### src/rtl/qpsk_pkg.sv
// Shared types and word geometry for the QPSK receive path.
package qpsk_pkg;
   localparam int SYMS_PER_WORD = 11;
   localparam int DATA_W        = 21;
   localparam int BUF_W         = 2 * (SYMS_PER_WORD - 1);

   typedef logic [1:0] qpsk_sym_t;

   typedef enum logic [1:0] {IDLE, COLLECT, HOLD} demod_state_t;
endpackage

### src/rtl/qpsk_slicer.sv
// Hard-decision QPSK slicer: {b1, b0} = {Q < 0, I < 0}, zero decides positive.
// Purely combinational; no flow control.
module qpsk_slicer
   import qpsk_pkg::*;
#(
   parameter int SAMPLE_W = 12
) (
   input  logic [SAMPLE_W-1:0] i_i,
   input  logic [SAMPLE_W-1:0] i_q,
   output qpsk_sym_t           o_sym
);

   localparam logic signed [SAMPLE_W-1:0] ZERO = '0;

   assign o_sym = {($signed(i_q) < ZERO), ($signed(i_i) < ZERO)};

endmodule

### src/rtl/qpsk_demodulator.sv
// QPSK hard demodulator: 11 symbols -> 21-bit word, m_valid one cycle after the 11th sample;
// s_ready drops while a word is held unaccepted. Optional pad check: QPSK_DEMOD_PAD_CHECK_EN.
module qpsk_demodulator
   import qpsk_pkg::*;
#(
   parameter int SAMPLE_W = 12
) (
   input  logic                clk,
   input  logic                rst_n,
   input  logic                s_valid,
   output logic                s_ready,
   input  logic                s_first,
   input  logic [SAMPLE_W-1:0] s_i,
   input  logic [SAMPLE_W-1:0] s_q,
   output logic                m_valid,
   input  logic                m_ready,
   output logic [DATA_W-1:0]   m_data,
   output logic [7:0]          drop_cnt
`ifdef QPSK_DEMOD_PAD_CHECK_EN
   ,
   output logic                pad_err
`endif
);

   localparam logic [3:0] LAST_CNT = 4'(SYMS_PER_WORD - 1);

   demod_state_t      r_state;
   demod_state_t      w_next_state;
   logic [3:0]        r_sym_cnt;
   logic [BUF_W-1:0]  r_buf;
   logic [DATA_W-1:0] r_m_data;
   logic              r_m_valid;
   logic              r_s_ready;
   logic [7:0]        r_drop_cnt;
   qpsk_sym_t         w_sym;
   logic              w_xfer;
   logic              w_word_xfer;
   logic              w_start;
   logic              w_store;
   logic              w_done;
   logic              w_drop;

   qpsk_slicer #(.SAMPLE_W(SAMPLE_W)) u_slicer (
      .i_i   (s_i),
      .i_q   (s_q),
      .o_sym (w_sym)
   );

   assign w_xfer      = s_valid & r_s_ready;
   assign w_word_xfer = r_m_valid & m_ready;

   always_ff @(posedge clk or negedge rst_n) begin
      if (!rst_n) begin
         r_state <= IDLE;
      end else begin
         r_state <= w_next_state;
      end
   end

   always_comb begin
      w_next_state = r_state;
      case (r_state)
         IDLE: begin
            if (w_xfer && s_first) w_next_state = COLLECT;
         end
         COLLECT: begin
            if (w_xfer && !s_first && r_sym_cnt == LAST_CNT) w_next_state = HOLD;
         end
         HOLD: begin
            if (w_word_xfer) w_next_state = IDLE;
         end
         default: w_next_state = IDLE;
      endcase
   end

   // A framed sample in COLLECT restarts the word, including on the 11th position.
   always_comb begin
      w_start = 1'b0;
      w_store = 1'b0;
      w_done  = 1'b0;
      w_drop  = 1'b0;
      case (r_state)
         IDLE: begin
            w_start = w_xfer & s_first;
         end
         COLLECT: begin
            if (w_xfer) begin
               if (s_first) begin
                  w_start = 1'b1;
                  w_drop  = 1'b1;
               end else begin
                  w_store = 1'b1;
                  w_done  = (r_sym_cnt == LAST_CNT);
               end
            end
         end
         default: ;
      endcase
   end

   // r_buf keeps symbols 0..9; symbol 10 goes straight into m_data and its b0 is the pad.
   always_ff @(posedge clk or negedge rst_n) begin
      if (!rst_n) begin
         r_s_ready  <= 1'b0;
         r_sym_cnt  <= '0;
         r_buf      <= '0;
         r_m_data   <= '0;
         r_m_valid  <= 1'b0;
         r_drop_cnt <= '0;
      end else begin
         r_s_ready <= (w_next_state != HOLD);
         if (w_start) begin
            r_buf     <= {{(BUF_W-2){1'b0}}, w_sym};
            r_sym_cnt <= 4'd1;
         end else if (w_store) begin
            r_buf     <= {r_buf[BUF_W-3:0], w_sym};
            r_sym_cnt <= r_sym_cnt + 4'd1;
         end else if (w_word_xfer) begin
            r_sym_cnt <= '0;
         end
         if (w_done) begin
            r_m_data  <= {r_buf, w_sym[1]};
            r_m_valid <= 1'b1;
         end else if (w_word_xfer) begin
            r_m_valid <= 1'b0;
         end
         if (w_drop && r_drop_cnt != 8'hFF) begin
            r_drop_cnt <= r_drop_cnt + 8'd1;
         end
      end
   end

`ifdef QPSK_DEMOD_PAD_CHECK_EN
   logic r_pad_err;

   always_ff @(posedge clk or negedge rst_n) begin
      if (!rst_n) begin
         r_pad_err <= 1'b0;
      end else if (w_done) begin
         r_pad_err <= w_sym[0];
      end else if (w_word_xfer) begin
         r_pad_err <= 1'b0;
      end
   end

   assign pad_err = r_pad_err;
`endif

   assign s_ready  = r_s_ready;
   assign m_valid  = r_m_valid;
   assign m_data   = r_m_data;
   assign drop_cnt = r_drop_cnt;

endmodule

### config.mk
export PLATFORM = ihp-sg13g2
export DESIGN_NAME = qpsk_demodulator
export DESIGN_NICKNAME = d
export VERILOG_FILES = /design/src/rtl/qpsk_pkg.sv /design/src/rtl/qpsk_slicer.sv /design/src/rtl/qpsk_demodulator.sv
export SDC_FILE = /design/constraint.sdc
export NUM_CORES = 1
export LEC_CHECK = 0
export ABC_AREA = 1
export BUFFER_PORTS_ARGS = -buffer_cell sg13g2_buf_2
export CAP_MARGIN = 20
export CORE_AREA = 20 20 115 118
export DETAILED_ROUTE_END_ITERATION = 8
export DIE_AREA = 0 0 135 138
export PLACE_DENSITY = 0.79
export SLEW_MARGIN = 20
export SYNTH_ARGS = -nofsm -noshare
export SYNTH_HDL_FRONTEND = slang
export SYNTH_SLANG_ARGS = --single-unit
export TNS_END_PERCENT = 1
### constraint.sdc
create_clock -name clk -period 1.4 [get_ports clk]
set_input_delay 0.14 -clock clk [delete_from_list [all_inputs] [get_ports clk]]
set_output_delay 0.14 -clock clk [all_outputs]
set_load 0.01 [all_outputs]
---- Word level (Yosys, flattened, before mapping) ----
Cells that the tools add are included.
word-level totals
  logic and storage cells ................. 49
  bits in registers ....................... 57
operators by class
  multiplexer cells ....................... 21
  $lt $le $gt $ge ......................... 2
  reduce and logical (&&, ||, !) cells .... 9
  bitwise logic cells ..................... 3
  equality and inequality tests ........... 5
  add/sub/neg operators ................... 2
operators with widths
  cell                                                                            count
  20-bit two-way mux                                                              2
  12-bit by 1-bit less-than comparator with 1-bit output (second input constant)  2
  4-bit two-way mux                                                               3
  1-bit two-way mux                                                               11
  8-bit by 1-bit adder with 8-bit output (second input constant)                  1
  8-bit inequality test (second input constant)                                   1
  2-bit two-way mux                                                               3
  2-bit case mux with 3 select lines                                              1
  4-bit by 1-bit adder with 4-bit output (second input constant)                  1
  4-bit == test (second input constant)                                           1
  1-bit logical AND                                                               4
  2-bit nonzero test                                                              2
  1-bit bitwise AND                                                               3
  3-bit nonzero test                                                              1
  2-bit by 1-bit == test with 1-bit output (second input constant)                1
  2-bit == test (second input constant)                                           1
  2-bit zero test                                                                 1
  2-bit inequality test (second input constant)                                   1
  1-bit case mux with 2 select lines                                              1
  1-bit zero test                                                                 1

---- Longest topological paths before layout ----
Gate-level depths: netlist of the first run.
  word-level depth ........................ 6
  depth in mapped cells ................... 9
  gate-level depth less buffers ........... 7

---- By module ----
Synthesis of the first run repeated with hierarchy kept, for this count alone.
second synthesis, totals
  cells, all modules ...................... 253
  area total of the unflattened synthesis .. 4361.8 µm²
modules (own cells, without submodules)
  module            times used  seq. area each (µm²)  area each (µm²)  cells each
  qpsk_demodulator  1           2792.4                4347.3           251
  qpsk_slicer       1           0.0                   14.5             2

---- Worst setup path before layout of the first run ----
OpenSTA, ideal clock, no wires.
  path kind ............................... register -> register
  start point ............................. register r_drop_cnt[0], in the netlist drop_cnt[0]
  end point ............................... register r_drop_cnt[5], in the netlist drop_cnt[5]
  stages on the path, launching flop included .. 7
  required time ........................... 1.282 ns
  setup slack ............................. 0.344 ns
  library setup time ...................... 0.118 ns
  arrival ................................. 0.938 ns
  cell sequence ........................... dfrbpq_1 -> nand2_2 -> nor3_2 -> nand4_1 -> nand2_2 -> nand2_1 -> nand2_1
on the way
  longest elaborated chain between the ends .. 2
RTL lines
  what                                                                            line                     text
  start: declaration                                                              qpsk_demodulator.sv:34   logic [7:0] r_drop_cnt;
  start signal: assignment                                                        qpsk_demodulator.sv:128  r_drop_cnt <= r_drop_cnt + 8'd1;
  branches (longest 2 deep; another with 8-bit by 1-bit adder with 8-bit output)  n/a
Several ways; the timed one is not identified.
A chain may end at the register's enable or synchronous reset.

---- Worst setup path in the final report of the first run ----
  start point ............................. register r_s_ready, in the netlist s_ready
  end point ............................... register r_m_data[16], in the netlist m_data[16]
on the way
  longest elaborated chain between the ends .. 3
RTL lines
  what                      line                     text
  start: declaration        qpsk_demodulator.sv:33   logic r_s_ready;
  start signal: assignment  qpsk_demodulator.sv:111  r_s_ready <= (w_next_state != HOLD);
  1-bit bitwise AND         qpsk_demodulator.sv:49   assign w_xfer = s_valid & r_s_ready;
  1-bit two-way mux         qpsk_demodulator.sv:87   if (w_xfer) begin
  1-bit two-way mux         qpsk_demodulator.sv:82   case (r_state)
  end signal: assignment    qpsk_demodulator.sv:122  r_m_data <= {r_buf, w_sym[1]};
  end: declaration          qpsk_demodulator.sv:31   logic [DATA_W-1:0] r_m_data;
No other way between the ends.

==> out/metrics.yaml, run 1 <==
worstPathArrival_ns: 1.40
reg2reg_slack_ns: 0.19
clockRootBuffer: "buf_4"
drv_cap: 0
drtIter0Drc: 58
initial_core_util_pct: 48.6
rr_worst_depth: 8
min_period_over_period_pct: 86.6
wire_per_inst_um: 20.8
synth_warnings: 1
fmax_ghz: 0.825
worstSetupEndpointType: "flip-flop"
postLayoutCellArea_um2: 5290
drt-total-wl_um: 6930
timing.rr.end: "m_data[16]"
crit_type: "reg -> reg"
final_max_slew_viol_count: 0
yosysSeqAreaShare_pct: 64.3
ir_worst_vdd_mv: 5.90
final_net_count: 357
core_area_um2: 8940
endpoint: "m_data[16]"
rr_startpoint: "s_ready"
worst_hold_path_type: "in -> async"
path_clk_slew_ns: 0.03
startpoint: "s_ready"
cts_max_path_buffers: 2
ys_seq_elements: 57
routabilityCongestion: 0.472
grt-ovfl-total: 0
num_vias: 1845
die_y_um: 138
startpoint_type: "flip-flop"
fp.dieW_um: 135
setup_viol: 0
drv_fanout: 1
syn_nets: 280
grt_pass1_vias: 1895
power_leakage_nw: 261
synth_cells: 251
io_pins: 60
cts_tree: "built"
tap_cells: 0
area_growth_syn_to_layout_pct: 21.8
ant_nets: 0
syn_area_um2: 4350
dpl_cell_area_um2: 4810
die_area_um2: 18600
crit_required_ns: 1.59
ys_types: 18
hold_ws_ns: 0.0451
hold_viol: 0
insertion_delay_ns: 0.32
routed_via_density: 5.54
status: "complete, but fails checks"
final_util_pct: 59.2
hpwlAfterDp_um: 5270
detail_route.drc_violations: 0
grt_setup_unrepaired: "false"
syn_area_per_cell_um2: 17.3
cts_setup_buffers: 0
drive_gt1_share_pct: 18.6
worst_slew_pin_slew_ns: 0.234
clkSinkCount: 57
crit_path_max_fanout: 8
period_needed_ns: 1.21
final.setup_skew_ns: 0.00319
grt_antenna_before_repair: 0
grt_first_pass_wirelength_um: 11300
cts_buffers: 17
placement.io_buffers: 37
relSlewSlack_pct: 90.7
finalSetupTns_ns: 0
rows: 25
grt_use_total_pct: 5.47
drtPass1Iterations: 4
fin_total_pwr_mw: 4.04
h-tree-depth: 4
grt_max_degree: 17
num_antenna_cells: 0
powerDensity_nw_per_um2: 762
failed_checks: "fanout limit"
## worst max-delay path, stage by stage (launching register included)
cell      delay [ns]
dfrbpq_1        0.20
nand2_1         0.06
nor2_1          0.09
nand2_1         0.08
inv_1           0.11
nand2_2         0.10
buf_1           0.16
buf_1           0.16
o21ai_1         0.11
## worst min path at each step
stage,start,to,slack (ns)
2_1_floorplan,m_ready,m_valid,0.21
3_3_place_gp,r_state[0],r_state[0],0.27
4_1_cts,rst_n,r_buf[18],0.03
6_report,rst_n,m_data[13],0.05
3_5_place_dp,r_state[0],r_state[0],0.28
5_1_grt,rst_n,r_buf[18],0.03
## registers in the layout, indices dropped and copies added, names as in the netlist
name and cells:
r_state 2, r_sym_cnt 4, r_buf 20, s_ready 1
m_data 21, m_valid 1, drop_cnt 8
## metrics by stage
stage | setup slack (ns) | instances
3_3_place_gp | 0.195 | 306
4_1_cts | 0.138 | 333
3_5_place_dp | 0.161 | 306
2_1_floorplan | 0.344 | 251
6_report | 0.188 | 333
5_1_grt | 0.0326 | 333
## routing by layer
metal   GRT usage, %  vias up  wire length [µm]
Metal4         0.123        0               217
Metal1             -     1007                 -
Metal2          14.2      805              3800
Metal5             0        -                 0
Metal3          8.17       33              2910
## Yosys cell counts
library cell / count / area (µm²)
buf_1: 6 / 43.5
nand2_2: 2 / 21.8
xor2_1: 3 / 43.5
nand2_1: 63 / 457
inv_1: 33 / 180
nor2_1: 8 / 58.1
nand3_1: 15 / 136
nand4_1: 2 / 21.8
nor3_2: 1 / 16.3
mux2_1: 1 / 18.1
a21oi_1: 3 / 27.2
nor2b_1: 2 / 18.1
buf_2: 4 / 36.3
xnor2_1: 1 / 14.5
nor3_1: 2 / 18.1
dfrbpq_1: 57 / 2790
o21ai_1: 46 / 417
a21o_1: 2 / 25.4
## where the power goes
group	switching, mW	internal (mW)
registers	0.0606	2.35
logic	0.169	0.120
clock network	0.469	0.872
total	0.698	3.34
## area by class of cell
cell class | count | area (µm²)
fill | 455 | 3640
inverter | 33 | 180
clock inverter | 7 | 38.1
timing repair buffer | 68 | 595
multi-input combinational | 151 | 1300
sequential | 57 | 2790
clock buffer | 17 | 392
## cell usage in the layout, fill, tap and decap left out, drive strengths merged
master	count
a21o	2
a21oi	3
buf	82
dfrbpq	57
dlygate4sd3	3
inv	40
mux2	1
nand2	65
nand3	15
nand4	2
nor2	8
nor2b	2
nor3	3
o21ai	46
xnor2	1
xor2	3
## logic make-up after synthesis
kind of cell	synth area share (%)
simple gates	17.2
flops	64.3
compound gates	10.8
buf+inv	5.97
xor+xnor	1.34
mux	0.418
## repair_timing
| item | in CTS | in global routing |
|---|---|---|
| gates resized for setup | 0 | 1 |
| hold buffers | 3 | 0 |
| setup endpoints to repair | 0 | 7 |
| endpoints found under the hold margin | 3 | 0 |
Note: power is estimated with default switching activity, not from simulation.
==> inputs of run 2 (changes only) <==
CAP_MARGIN = default   (was 20)
PLACE_DENSITY = 0.77   (was 0.79)
==> run 2 against run 1 <==
Effect of this change:
- largest power group unchanged
- non-clock buffer count shrank 1
- register-to-register slack better by 0.07 ns
- the run still ends with fanout limit unresolved
- global-route usage fell by 0.087 points
- core utilization about the same
- first-iteration DRC count unchanged
- sequential share of layout area is essentially flat
- setup slack better by 0.071 ns
- clock power about the same
- critical path type unchanged
- clock-buffer cell count unchanged
- highest routed layer unchanged
- sequential power about the same
==> out/metrics.yaml, run 2 (same netlist as run 1, synthesis figures left out) <==
final.setup.worst_slack_ns: 0.259
grt_max_degree: 17
cts_max_path_buffers: 2
setup_viol: 0
clkSinkCount: 57
largest_reg_flops: 21
drtPass1Iterations: 4
startpoint_type: "flip-flop"
num-fill-cells: 469
ctsResizeCount: 0
hold_ws_ns: 0.0448
hpwlAfterDp_um: 5060
grt-ovfl-total: 0
die_area_um2: 18600
fin_total_pwr_mw: 4.03
io_pins: 60
fp.dieW_um: 135
rows: 25
powerDensity_nw_per_um2: 761
core_area_um2: 8940
pre_cts_ws_ns: 0.272
worst_hold_path_type: "in -> async"
final.setup_skew_ns: 0.00330
wl_metal2_um: 3880
grt_first_pass_wirelength_um: 11000
wire_per_inst_um: 20.2
h-tree-depth: 4
hold_viol: 0
crit_required_ns: 1.60
crit_type: "reg -> reg"
status: "complete, but fails checks"
placement.io_buffers: 37
grt_pass1_vias: 1853
drive_gt1_share_pct: 18.7
grt_setup_unrepaired: "false"
fmax_ghz: 0.877
finalSetupTns_ns: 0
ir_worst_vdd_mv: 6.78
relSlewSlack_pct: 89.7
drv_cap: 0
ant_nets: 0
power_leakage_nw: 260
path_clk_slew_ns: 0.03
detail_route.drc_violations: 0
worst_slew_pin_slew_ns: 0.257
drtIter0Drc: 58
cts_setup_buffers: 0
period_needed_ns: 1.14
worstSetupEndpointType: "flip-flop"
tap_cells: 0
mostFrequentLayoutCell: "nand2_1"
routed_via_density: 5.33
final_cell_mix: "63 x nand2_1, 57 x dfrbpq_1, 46 x o21ai_1, 40 x inv_1, 40 x buf_2"
highest_layer: "Metal4"
final_net_count: 356
die_y_um: 138
failed_checks: "fanout limit"
clockRootBuffer: "buf_4"
insertion_delay_ns: 0.33
crit_path_max_fanout: 8
grt_antenna_before_repair: 0
routabilityCongestion: 0.480
area_growth_syn_to_layout_pct: 21.9
num_antenna_cells: 0
grt_use_total_pct: 5.38
drv_fanout: 1
cts_tree: "built"
wl_metal4_um: 21
worstPathArrival_ns: 1.34
num_vias: 1771
wl_metal3_um: 2790
multi_input_area_um2: 1290
min_period_over_period_pct: 81.5
final_max_slew_viol_count: 0
seq_area_um2: 2790
initial_core_util_pct: 48.6
drt-total-wl_um: 6700
cts_buffers: 17
run 2: what timing repair did:
item / CTS / global route
endpoints found under the setup margin: 0 / 0
endpoints found under the hold margin: 3 / 0
hold buffers: 3 / 0
run 2: report_power, final:
| group | switching [mW] | internal (mW) |
|---|---|---|
| sequential | 0.0605 | 2.35 |
| clock | 0.466 | 0.873 |
| combinational | 0.165 | 0.120 |
| total | 0.692 | 3.34 |
run 2: worst paths after layout:
check                            from         end  slack, ns  cells past startpoint
max                           s_ready  m_data[17]       0.26                      8
min                             rst_n  m_data[19]       0.04                      1
max reg2reg                   s_ready  m_data[17]       0.26                      8
min reg2reg                r_state[0]  r_state[0]       0.29                      1
max in group asynchronous       rst_n  r_state[1]       0.89                      3
min in group clk              s_first  r_state[0]       0.10                      5
run 2: critical path, stage by stage, from the launching register on:
cell and delay [ns]:
dfrbpq_1 0.19, nand2_1 0.06, nor2_1 0.08, nand2_1 0.07, inv_1 0.10, nand2_1 0.16
buf_2 0.16, buf_4 0.11, o21ai_1 0.08
run 2: metal layers:
metal,GRT usage [%],vias up
Metal5,0,-
Metal4,0,0
Metal3,8.27,8
Metal2,13.8,755
Metal1,-,1008
run 2: layout make-up:
type                            count  share of cell area, %
Multi-Input combinational cell    151                   24.4
Clock inverter                      7                  0.719
Clock buffer                       17                   7.40
Inverter                           33                   3.39
Timing Repair Buffer               67                   11.3
Sequential cell                    57                   52.7
run 2: stage by stage:
stage / area (µm²) / std cells / util [%]
after floorplan: 4350 / 251 / -
after CTS: 5300 / 332 / 59.3
final: 5300 / 332 / 59.3
after global routing: 5300 / 332 / 59.3
after detailed placement: 4820 / 305 / 53.9
after global placement: 4820 / 305 / 53.9
==> inputs of run 3 (changes only) <==
clock period = 1.19 ns   (was 1.4 ns; I/O delays follow)
==> run 3 against run 2 <==
Effect of this change:
- the run still ends with fanout limit unresolved
- core utilization is 0.67 points higher
- register-to-register slack got worse by 0.16 ns
- critical endpoint is now r_buf[2]
- final cell count increased by 1.2%
- critical path depth unchanged
- clock skew about the same
- largest cell class unchanged
- final area rose by 1.1%
- first-iteration DRC count up 21%
- highest routed layer unchanged
- total power up 18%
- hold slack better by 0.041 ns
- setup slack got worse by 0.16 ns
==> out/metrics.yaml, run 3 (same netlist as run 1, synthesis figures left out) <==
cts_max_path_buffers: 2
final.setup.worst_slack_ns: 0.0971
status: "complete, but fails checks"
clkSinkCount: 57
final_net_count: 360
crit_type: "reg -> reg"
cts_tree: "built"
routabilityCongestion: 0.481
slowest_stage: "dfrbpq_1"
crit_path_max_fanout: 8
rows: 25
hpwlAfterDp_um: 5340
period_needed_ns: 1.09
die_area_um2: 18600
drtIter0Drc: 70
startpoint: "s_ready"
instances_no_fill: 336
power.clock.fraction_pct: 33.1
hold_ws_ns: 0.0856
min_period_over_period_pct: 91.8
grt_first_pass_wirelength_um: 11500
ir_worst_vdd_mv: 7.93
drt-total-wl_um: 7130
finalSetupTns_ns: 0
critical_path_buf_inv_count: 3
power_leakage_nw: 256
setup_viol: 0
power.switching_mw: 0.818
intPower_mw: 3.94
path_delay_family: "buffers and inverters"
crit_path_max_incr_delay_ns: 0.19
final.setup_skew_ns: 0.00370
detail_route.drc_violations: 0
num-fill-cells: 464
routed_via_density: 5.47
worstSetupEndpointType: "flip-flop"
placement.io_buffers: 37
wire_per_inst_um: 21.2
crit_path_frequent_cell: "nand2_1"
core_area_um2: 8940
powerDensity_nw_per_um2: 888
failed_checks: "fanout limit"
fmax_ghz: 0.915
crit_path_cell_trace: "nand2_1 -> nor2_1 -> nand2_1 -> buf_1 -> nand2_1 -> buf_4 -> buf_2 -> o21ai_1"
dp.cells: 308
swShare_pct: 17.2
cts_buffers: 17
pre_cts_ws_ns: 0.0951
worstPathArrival_ns: 1.29
drive_gt1_share_pct: 20.8
grt_max_degree: 17
clockRootBuffer: "buf_4"
drv_fanout: 1
final_cell_mix: "62 x nand2_1, 57 x dfrbpq_1, 46 x o21ai_1, 46 x buf_2, 40 x inv_1"
p_comb_share_pct: 7.3
p_seq_share_pct: 59.6
area_growth_syn_to_layout_pct: 23.3
largest_reg_flops: 21
drtPass1Iterations: 4
drv_cap: 0
die_y_um: 138
num_antenna_cells: 0
startpoint_type: "flip-flop"
grt_pass1_vias: 1934
path_clk_slew_ns: 0.03
insertion_delay_ns: 0.33
min_from: "s_first"
crit_required_ns: 1.39
worst_hold_path_type: "in -> reg"
io_pins: 60
fin_total_pwr_mw: 4.76
grt-ovfl-total: 0
mostFrequentLayoutCell: "nand2_1"
h-tree-depth: 4
fp.dieW_um: 135
ant_nets: 0
tap_cells: 0
num_vias: 1837
worst_slew_pin_slew_ns: 0.239
hold_viol: 0
final_max_slew_viol_count: 0
rr_startpoint: "s_ready"
grt_use_total_pct: 5.52
initial_core_util_pct: 48.6
relSlewSlack_pct: 90.5
grt_antenna_before_repair: 0
run 3: cell types whose count changed in the layout (fill, tap and decap cells not counted):
cell	previous run	this run
dlygate4sd3_1	3	4
buf_4	3	4
buf_1	22	18
nand2_1	63	62
buf_2	40	46
nand2_2	2	3
run 3: area by class of cell:
cell class	count	area (µm²)	share of cell area, %
Clock inverter	7	38.1	0.711
Inverter	33	180	3.35
Sequential cell	57	2790	52.1
Multi-Input combinational cell	151	1300	24.2
Clock buffer	17	392	7.32
Timing Repair Buffer	71	657	12.3
run 3: worst min-delay path: cells and delay by family:
kind	cells	cell delay [ns]
simple gates	3	0.14
buf+inv	1	0.06
compound gates	1	0.03
run 3: per-layer routing:
metal	global-route usage [%]	routed length (µm)
Metal5	0	0
Metal4	0	88
Metal3	8.46	2880
Metal2	14.2	4160
run 3: final timing paths:
path,endpoint,slack [ns],cells past startpoint
setup / recovery,r_buf[2],0.1,8
hold / removal,r_state[0],0.09,5
setup reg to reg,r_buf[2],0.1,8
hold reg to reg,r_state[0],0.28,1
max in group asynchronous,s_ready,0.26,5
min in group asynchronous,m_data[15],0.38,2
run 3: power by group through the flow:
stage               clock network [mW]  logic (mW)  registers (mW)
floorplan                            0       0.186            2.86
detailed placement                   0       0.336            2.86
global placement                     0       0.326            2.85
CTS                               1.60       0.344            2.84
global route                      1.67       0.392            2.84
finish                            1.57       0.348            2.83
run 3: timing repair:
item | CTS | global route
hold buffers | 3 | 1
setup endpoints to repair | 0 | 17
gates resized for setup | 0 | 6
endpoints found under the hold margin | 4 | 1
setup buffers | 0 | 0
run 3: per-stage QoR:
step | utilization, % | area [µm²]
finish | 59.9 | 5360
global route | 59.9 | 5360
CTS | 59.6 | 5320
detailed placement | 54.2 | 4840
global placement | 54.1 | 4840
floorplan | - | 4350
